==> config.mk <==
export PLATFORM = ihp-sg13g2
export DESIGN_NAME = tx_prbs_randomizer
export DESIGN_NICKNAME = d
export VERILOG_FILES = /design/src/rtl/tx_prbs_randomizer.sv
export SDC_FILE = /design/constraint.sdc
export NUM_CORES = 1
export LEC_CHECK = 0
export BUFFER_PORTS_ARGS = -buffer_cell sg13g2_buf_4
export CORE_AREA = 22 22 106 109
export CTS_CLUSTER_DIAMETER = 30
export DETAILED_ROUTE_END_ITERATION = 8
export DIE_AREA = 0 0 128 131
export GPL_ROUTABILITY_DRIVEN = 0
export PLACE_DENSITY = 0.63
export SLEW_MARGIN = 10
export SYNTH_ARGS = -nofsm -noshare
export SYNTH_HDL_FRONTEND = slang
export SYNTH_SLANG_ARGS = --single-unit
==> constraint.sdc <==
create_clock -name CLK_I -period 2 [get_ports CLK_I]
set_input_delay 0.2 -clock CLK_I [delete_from_list [all_inputs] [get_ports CLK_I]]
set_output_delay 0.2 -clock CLK_I [all_outputs]
set_load 0.03 [all_outputs]
==> src/rtl/tx_prbs_randomizer.sv <==
// rtl/tx_prbs_randomizer.sv - 802.16 PRBS data randomizer (1+x^14+x^15), 4 bits/clk,
// reseeded per burst, with a 2-entry Wishbone-style streaming output buffer.
module tx_prbs_randomizer #(
    parameter logic [14:0] SEED   = 15'h00A9,
    parameter int          DW_OUT = 6
) (
    input  logic              CLK_I,
    input  logic              RST_I,
    input  logic [3:0]        DAT_I,
    input  logic              CYC_I,
    input  logic              STB_I,
    input  logic              WE_I,
    output logic              ACK_O,
    output logic [DW_OUT-1:0] DAT_O,
    output logic              CYC_O,
    output logic              STB_O,
    output logic              WE_O,
    input  logic              ACK_I
);

    logic [14:0] lfsr_q, lfsr_d;
    logic [1:0]  count_q, count_d;
    logic [3:0]  buf0_q, buf0_d;
    logic [3:0]  buf1_q, buf1_d;
    logic        cyc_q, cyc_d;

    logic [14:0] lfsr_adv;
    logic [3:0]  rand_nib;
    logic        fb;
    logic        push;
    logic        pop;

    // Four serial LFSR steps unrolled into one clock, bit 3 first.
    always_comb begin
        lfsr_adv = lfsr_q;
        rand_nib = 4'h0;
        fb       = 1'b0;
        for (int k = 3; k >= 0; k--) begin
            fb          = lfsr_adv[13] ^ lfsr_adv[14];
            rand_nib[k] = DAT_I[k] ^ fb;
            lfsr_adv    = {lfsr_adv[13:0], fb};
        end
    end

    assign push = ACK_O;
    assign pop  = STB_O & ACK_I;

    always_comb begin
        lfsr_d  = lfsr_q;
        count_d = count_q;
        buf0_d  = buf0_q;
        buf1_d  = buf1_q;
        cyc_d   = cyc_q;

        if (!CYC_I) begin
            lfsr_d = SEED;
        end else if (push) begin
            lfsr_d = lfsr_adv;
        end

        if (pop) begin
            buf0_d = buf1_q;
        end
        // Push lands in the slot that will be the tail after any same-cycle pop.
        if (push) begin
            if (count_q == 2'd0 || (count_q == 2'd1 && pop)) begin
                buf0_d = rand_nib;
            end else begin
                buf1_d = rand_nib;
            end
        end
        count_d = count_q + {1'b0, push} - {1'b0, pop};

        if (!cyc_q) begin
            cyc_d = push;
        end else if (!CYC_I && count_q == 2'd0) begin
            cyc_d = 1'b0;
        end
    end

    always_ff @(posedge CLK_I) begin
        if (RST_I) begin
            lfsr_q  <= SEED;
            count_q <= 2'd0;
            buf0_q  <= 4'h0;
            buf1_q  <= 4'h0;
            cyc_q   <= 1'b0;
        end else begin
            lfsr_q  <= lfsr_d;
            count_q <= count_d;
            buf0_q  <= buf0_d;
            buf1_q  <= buf1_d;
            cyc_q   <= cyc_d;
        end
    end

    assign ACK_O = ~RST_I & CYC_I & STB_I & WE_I & (count_q < 2'd2);
    assign STB_O = (count_q != 2'd0);
    assign DAT_O = STB_O ? {{(DW_OUT-4){1'b0}}, buf0_q} : '0;
    assign CYC_O = cyc_q;
    assign WE_O  = cyc_q;

endmodule
==> results.toml, run 1 <==
[floorplanning]
initial_utilization_pct = 34.25
die_h_um = 131
taps = 0
fp.dieW_um = 128
io_pins = 20
row_count = 22
core_um2 = 6946
die-area_um2 = 16770

[synthesis]
yosysWarnings = 1
ys_ff_latch = 26
synth-seq-area-share_pct = 53.55
avgSynthCellArea_um2 = 16.63
synth_area_um2 = 2379
synth_cell_types = 21
ys.flop_type = "dfrbpq_1"
synthCells = 143

[clocking]
root_buffer = "buf_4"
cts_setup_buffers = 0
cts_resized = 0
cts-buffers-inserted = 5
clkTransAtPathRegs_ns = 0.05
cts-htree-levels = 2
cts_buffer_depth = 2
ctsHoldBuffers = 0
insertion_delay_ns = 0.19
cts_tree = "done"
clock_sinks = 26

[setup_path]
crit_buf_inv = 1
cpLargestDelayFamily = "simple AND/OR/NAND/NOR gates"
cp.arrival_ns = 1.00
path_cells = "nand3b_1, nor2_1, buf_4"
cp-start-kind = "flip-flop"
endpoint_kind = "output port"
cpMaxStageDelayCell = "nand3b_1"
slowest_delay_ns = 0.27
cp_data_required_time_ns = 1.80
crit_fanout = 6
setup.worst_path.class = "reg2out"

[sta]
slew_viol_final = 0
fin_crit_ns = 1.197
fmax_ghz = 0.8355
fin_skew_ns = 0.001463
max_slew_margin_pct = 88.14
setup_viol = 0
tns_ns = 0
fin_hold_ws_ns = 0.1474
worst_pin_slew_ns = 0.2974
fin_crit_sh_pct = 59.85
rsz0062_at_grt = "no"
setup_slack_ns = 0.8031
drv_fanout = 0
finalHoldViolCount = 0

[detailed_routing]
ant_nets = 0
drt-pass1-iter-count = 3
drtIter0Drc = 33
wl_metal2_um = 2096
routed-wl-metal4_um = 53
via_count = 962
post_drt_wl_per_cell_um = 20.00
wl_metal3_um = 1691
routed_via_density = 5.010
wl_um = 3840
drc = 0

[global_routing]
antenna_found_initial = 0
grt_pass1_vias = 986
grt_usage_pct = 3.380
gr-total-overflow = 0
grt_pass1_wl_um = 6127
grt_max_degree = 9

[final_layout]
final_cell_mix = "nand2_1 (33), dfrbpq_1 (26), tiehi (26), buf_4 (22), a21oi_1 (16)"
area_growth_pct = 21.21
antenna_cells = 0
layout-drive-gt1-share_pct = 12.50
mostFrequentLayoutCell = "nand2_1"
nNetsFinal = 202

[power]
power_density_nw_per_um2 = 344.0
leakage_uw = 0.2613
vdd_drop_max_mv = 1.811

[placed_design]
numPortBuffers = 17
place_hpwl_um = 3079
pre_cts_ws_ns = 0.8413

[outcome]
status = "finished clean"

[job]
maxCapViolations = 0

[hold_path]
hold_class = "in2reg"
state kept, by name, indices dropped and copies added (netlist names):
| name | flops |
|---|---|
| lfsr_q | 15 |
| buf0_q | 4 |
| buf1_q | 4 |
| count_q | 2 |
| CYC_O | 1 |
worst register-to-register path: stages (launching register included):
cell and delay (ns):
dfrbpq_1 0.22, nand3b_1 0.27, nor3_2 0.25, mux2_1 0.21
nor2b_1 0.07
synth_stat cells (2+ instances only):
cell type	instances	area, µm²
a21oi_1	16	145.2
buf_1	7	50.80
dfrbpq_1	26	1274
inv_1	3	16.33
mux2_1	8	145.2
nand2_1	33	239.5
nand2b_1	5	45.36
nand3_1	4	36.29
nor2_1	10	72.58
nor2b_1	9	81.65
nor3_1	2	18.14
o21ai_1	4	36.29
xor2_1	8	116.1
layout make-up:
| cell class | instances | area [µm²] |
|---|---|---|
| fill | 452 | 4062 |
| sequential | 26 | 1274 |
| multi-input combinational | 104 | 1009 |
| timing repair buffer | 24 | 297.6 |
| tie | 28 | 203.2 |
| clock buffer | 5 | 72.58 |
| inverter | 3 | 16.33 |
| clock inverter | 2 | 10.89 |
report_power, final:
group	switching, µW	internal (µW)	total (µW)
clock	113	95.5	208
combinational	42.2	32.0	74.2
sequential	4.62	705	709
total	159	832	992
per-layer routing:
metal | up-vias | global-route usage, % | share of wire [%]
Metal4 | 0 | 0 | 1.4
Metal5 | - | 0 | 0
Metal1 | 554 | - | -
Metal2 | 399 | 8.297 | 55
Metal3 | 9 | 5.508 | 44
stage by stage:
step	cell area [µm²]	power [µW]	instances	utilization (%)
floorplan	2567	767.0	169	-
global placement	2800	792.5	185	40.31
detailed placement	2800	793.2	185	40.31
CTS	2883	1003	192	41.51
global route	2883	1023	192	41.51
finish	2883	991.8	192	41.51
kinds of logic after synthesis:
kind of cell,Yosys count,synth area share (%)
and+or+nand+nor,68,23.80
DFF,26,53.55
AOI/OAI and AO/OA,20,7.628
buffers and inverters,11,3.432
xor gates and xnor gates,8,4.882
muxes,8,6.102
other,2,0.6102
final timing paths:
check                                start    endpoint  slack [ns]  cells past startpoint
worst max-delay path            count_q[1]       ACK_O        0.80                      3
worst min-delay path                 RST_I   buf0_q[3]        0.15                      2
worst max register to register  count_q[1]   buf0_q[2]        0.87                      4
worst min register to register   lfsr_q[8]  lfsr_q[12]        0.30                      2
Note: power is estimated with default switching activity, not from simulation.
==> run 2: changes to the inputs <==
ABC_AREA = 1   (was not set)
CORE_AREA = 22 22 107 110   (was 22 22 106 109)
DIE_AREA = 0 0 129 132   (was 0 0 128 131)
clock period = 1.2 ns   (was 2 ns; I/O delays follow)
==> results.toml, run 2 <==
[outcome]
status = "finished clean"

[clocking]
insertion_delay_ns = 0.19
clock_sinks = 26
clkTransAtPathRegs_ns = 0.05
cts_tree = "done"
root_buffer = "buf_4"
cts_resized = 0
cts_setup_buffers = 0
ctsHoldBuffers = 0
cts-buffers-inserted = 5
cts-htree-levels = 2
cts_buffer_depth = 2

[detailed_routing]
via_count = 1145
wl_um = 4040
drt-pass1-iter-count = 4
post_drt_wl_per_cell_um = 18.04
drtIter0Drc = 64
routed_via_density = 5.112
drc = 0
ant_nets = 0

[hold_path]
hold_start = "RST_I"
hold_class = "in2reg"
hold_path_end = "CYC_O"
min_path_cells = 2

[synthesis]
ys.flop_type = "dfrbpq_1"
synth.most_common_cell = "nand2_1"
synth.area.top_cells = "dfrbpq_1 (52%), nand2_1 (9.8%), a21oi_1 (9.6%)"
synth-seq-area-share_pct = 52.04
synth_common_cells = "nand2_1 (33), a21oi_1 (26), dfrbpq_1 (26), inv_1 (18), o21ai_1 (16)"
yosysTopAreaCellShare_pct = 52.04
synth_area_um2 = 2448
ys_ff_latch = 26
synth_cell_types = 17
yosysWarnings = 1
synth.largest_area_cell = "dfrbpq_1"
synthCells = 170
avgSynthCellArea_um2 = 14.40

[floorplanning]
row_count = 23
io_pins = 20
taps = 0
die_h_um = 132
core_um2 = 7345
fp.dieW_um = 129
initial_utilization_pct = 33.33
die-area_um2 = 17030

[setup_path]
rrSetupSlack_ns = 0.19
cp-start-kind = "flip-flop"
cp_data_required_time_ns = 1.08
r2r-end = "buf0_q[1]"
r2r_start = "count_q[1]"
cp.arrival_ns = 0.95
rr_worst_depth = 6
setup.worst_path.class = "reg2out"
crit_fanout = 5
endpoint_kind = "output port"

[final_layout]
final_cell_mix = "nand2_1 (33), dfrbpq_1 (26), tiehi (26), a21oi_1 (26), buf_4 (22)"
largest-register = "lfsr_q"
layout-drive-gt1-share_pct = 12.05
largest_register_ffs = 15
reg.largest.list = "lfsr_q: 15 flops, buf0_q: 4 flops, buf1_q: 4 flops"
area_growth_pct = 22.09
multi_input_area_um2 = 988.8
antenna_cells = 0
fin_area_um2 = 2988
nNetsFinal = 234
mostFrequentLayoutCell = "nand2_1"
register_area_um2 = 1274
fillers = 487

[global_routing]
gr-total-overflow = 0
grt_pass1_vias = 1147
grt_usage_pct = 3.497
grt_max_degree = 9
grt_pass1_wl_um = 6717
antenna_found_initial = 0

[sta]
fin_skew_ns = 0.0007311
worst_pin_slew_ns = 0.1999
fmax_ghz = 0.9380
tns_ns = 0
finalHoldViolCount = 0
fin_hold_ws_ns = 0.06866
fin_crit_ns = 1.066
drv_fanout = 0
max_slew_margin_pct = 92.03
fin_crit_sh_pct = 88.84
slew_viol_final = 0
setup_viol = 0
rsz0062_at_grt = "no"

[power]
vdd_drop_max_mv = 2.889
power_density_nw_per_um2 = 547.8
p_clk_share_pct = 21.0
combPwrFrac_pct = 6.6
leakage_uw = 0.2793
intPower_uw = 1378
switchingPower_uw = 258.9
share_seq_of_total_power_pct = 72.5
p_sw_share_pct = 15.82

[job]
maxCapViolations = 0

[placed_design]
dpl_cell_area_um2 = 2905
place_hpwl_um = 3352
numPortBuffers = 17
-- run 2: metal layers --
layer,up-vias,routed length (µm),GRT usage [%],share of wire (%)
Metal1,641,-,-,-
Metal5,-,0,0,0
Metal4,0,39,0,0.97
Metal3,12,1865,5.773,46
Metal2,492,2136,8.493,53
-- run 2: layout make-up --
type | count | share of cell area [%]
flip-flops and latches | 26 | 42.62
tie cells | 28 | 6.800
inverters | 19 | 3.522
clock inverters | 2 | 0.3643
multi-input cells | 115 | 33.09
clock buffers | 5 | 2.429
repair buffers | 29 | 11.17
-- run 2: power by group through the flow --
stage	Sequential, µW	Combinational [µW]	Clock [µW]
after floorplan	1200	69.8	0
after global placement	1200	107	0
after detailed placement	1200	108	0
after CTS	1190	108	360
after global routing	1190	123	395
final	1190	108	343
-- run 2: metrics by stage --
| stage | utilization [%] | std cells | total power, µW | setup slack (ns) |
|---|---|---|---|---|
| global placement | 39.55 | 217 | 1309 | 0.1619 |
| detailed placement | 39.55 | 217 | 1310 | 0.1671 |
| finish | 40.69 | 224 | 1637 | 0.1340 |
| floorplan | - | 196 | 1270 | 0.1988 |
| global route | 40.69 | 224 | 1703 | 0.03310 |
| CTS | 40.69 | 224 | 1654 | 0.1097 |
-- run 2: kinds of logic (layout without fill, tap and decap cells) --
family	after synthesis	after routing	share of synthesized area, %
AND/OR/NAND/NOR	69	69	22.46
AO/OA/AOI/OAI	42	42	15.57
other	2	28	0.5930
flip-flops	26	26	52.04
buffers and inverters	27	55	6.968
XOR/XNOR	4	4	2.372
-- run 2: how the worst max path moves through the flow --
| stage | from | endpoint | slack [ns] | depth (start not counted) |
|---|---|---|---|---|
| 2_1_floorplan | count_q[1] | buf1_q[0] | 0.20 | 8 |
| 3_3_place_gp | RST_I | buf0_q[1] | 0.16 | 9 |
| 3_5_place_dp | RST_I | buf0_q[1] | 0.17 | 9 |
| 4_1_cts | count_q[1] | ACK_O | 0.11 | 5 |
| 5_1_grt | count_q[1] | ACK_O | 0.03 | 5 |
| 6_report | count_q[1] | ACK_O | 0.13 | 5 |
-- run 2: critical path: stages (launching register included) --
cell	delay (ns)
dfrbpq_1	0.22
inv_2	0.03
nand3_1	0.09
nor2_2	0.11
buf_1	0.16
buf_4	0.14
==> run 3: changes to the inputs <==
ABC_AREA = not set   (was 1)
CORE_AREA = 22 22 106 109   (was 22 22 107 110)
DIE_AREA = 0 0 128 131   (was 0 0 129 132)
PLACE_DENSITY = not set   (was 0.63)
SLEW_MARGIN = not set   (was 10)
==> results.toml, run 3 (same netlist as run 1, synthesis figures left out) <==
[final_layout]
nNetsFinal = 205
mostFrequentLayoutCell = "nand2_1"
largest_register_ffs = 15
area_growth_pct = 22.12
antenna_cells = 0
reg.largest.list = "lfsr_q: 15 flops, buf0_q: 4 flops, buf1_q: 4 flops"
layout-drive-gt1-share_pct = 12.31
fin_area_um2 = 2905
largest-register = "lfsr_q"
fillers = 454
final_cell_mix = "nand2_1 (33), dfrbpq_1 (26), tiehi (26), buf_4 (22), a21oi_1 (16)"

[global_routing]
grt_usage_pct = 3.489
gr-total-overflow = 0
antenna_found_initial = 0
grt_max_degree = 9
grt_pass1_vias = 1043
grt_pass1_wl_um = 6364

[clocking]
cts-htree-levels = 2
clock_sinks = 26
clkTransAtPathRegs_ns = 0.05
cts_buffer_depth = 2
root_buffer = "buf_4"
cts-buffers-inserted = 5
ctsHoldBuffers = 0
insertion_delay_ns = 0.20
cts_tree = "done"

[floorplanning]
io_pins = 20
fp.dieW_um = 128
row_count = 22
initial_utilization_pct = 34.25
core_um2 = 6946
taps = 0
die-area_um2 = 16770
die_h_um = 131

[placed_design]
place_hpwl_um = 3084
dpl_cell_area_um2 = 2814
pre_cts_ws_ns = 0.1740
numPortBuffers = 17

[detailed_routing]
wl_um = 3893
post_drt_wl_per_cell_um = 19.96
drc = 0
ant_nets = 0
via_count = 948
drtIter0Drc = 33
routed_via_density = 4.862
drt-pass1-iter-count = 4

[sta]
worst_pin_slew_ns = 0.2372
fin_crit_ns = 1.096
tns_ns = 0
rsz0062_at_grt = "no"
finalHoldViolCount = 0
fin_skew_ns = 0.006779
fin_crit_sh_pct = 91.36
setup_viol = 0
slew_viol_final = 0
drv_fanout = 0
setup_slack_ns = 0.1037
fmax_ghz = 0.9122
max_slew_margin_pct = 90.54

[hold_path]
hold_class = "in2reg"

[setup_path]
cp_data_required_time_ns = 1.28
cp-start-kind = "flip-flop"
cp.arrival_ns = 1.17
setup.worst_path.class = "reg2reg"
endpoint_kind = "flip-flop"
rrSetupSlack_ns = 0.10
crit_fanout = 8

[power]
totalPowerFinal_uw = 1662
power_density_nw_per_um2 = 572.0
leakage_uw = 0.2593
vdd_drop_max_mv = 5.576

[job]
maxCapViolations = 0

[outcome]
status = "finished clean"
==> run 3: cell count changes in the layout (fill, tap and decap cells not counted), moves of 3 or more <==
cell,before,now
inv_1,20,5
xor2_1,0,8
nand2_2,3,0
a21oi_1,26,16
xnor2_1,4,0
nor2_1,13,10
o21ai_1,16,4
nor2b_1,4,9
nand3_1,10,4
mux2_1,0,8
==> run 3: path summary, 6_finish.rpt <==
check / startpoint / to / cells past startpoint
hold / removal: RST_I / buf1_q[3] / 2
setup / recovery: count_q[1] / buf1_q[0] / 6
hold reg to reg: lfsr_q[4] / lfsr_q[8] / 2
setup reg to reg: count_q[1] / buf1_q[0] / 6
==> run 3: final cells by class <==
type	count	area (µm²)	share of cell area [%]
Inverter	3	16.33	0.5621
Timing Repair Buffer	27	319.3	10.99
Tie cell	28	203.2	6.996
Clock inverter	2	10.89	0.3748
Sequential cell	26	1274	43.85
Multi-Input combinational cell	104	1009	34.73
Clock buffer	5	72.58	2.498
==> run 3: critical path, cell delays in order, from the launching register on <==
cell,delay (ns)
dfrbpq_1,0.23
nand3b_1,0.16
buf_1,0.12
nor4_2,0.11
buf_1,0.19
nand2b_1,0.11
a21oi_1,0.06
==> run 3: through the flow <==
step / cells / util (%) / hold slack [ns]
floorplan: 169 / - / 0.1727
global placement: 187 / 40.52 / 0.2707
detailed placement: 187 / 40.52 / 0.2696
CTS: 194 / 41.72 / 0.05034
global route: 195 / 41.82 / 0.04505
finish: 195 / 41.82 / 0.05702
==> run 3: per-layer routing <==
layer | GRT usage (%) | share of wire (%) | wire, µm
Metal5 | 0 | 0 | 0
Metal4 | 0 | 1.0 | 40
Metal3 | 5.378 | 41 | 1612
Metal2 | 8.956 | 58 | 2240
==> run 3: what timing repair did <==
action                                  in CTS  in global routing
endpoints found under the setup margin       0                  1
gates resized for setup                      0                  0
endpoints found under the hold margin        0                  0
setup buffers                                0                  1
==> run 3: power breakdown <==
group,switching [µW],internal (µW)
sequential,7.08,1170
clock,195,159
combinational,71.1,54.6
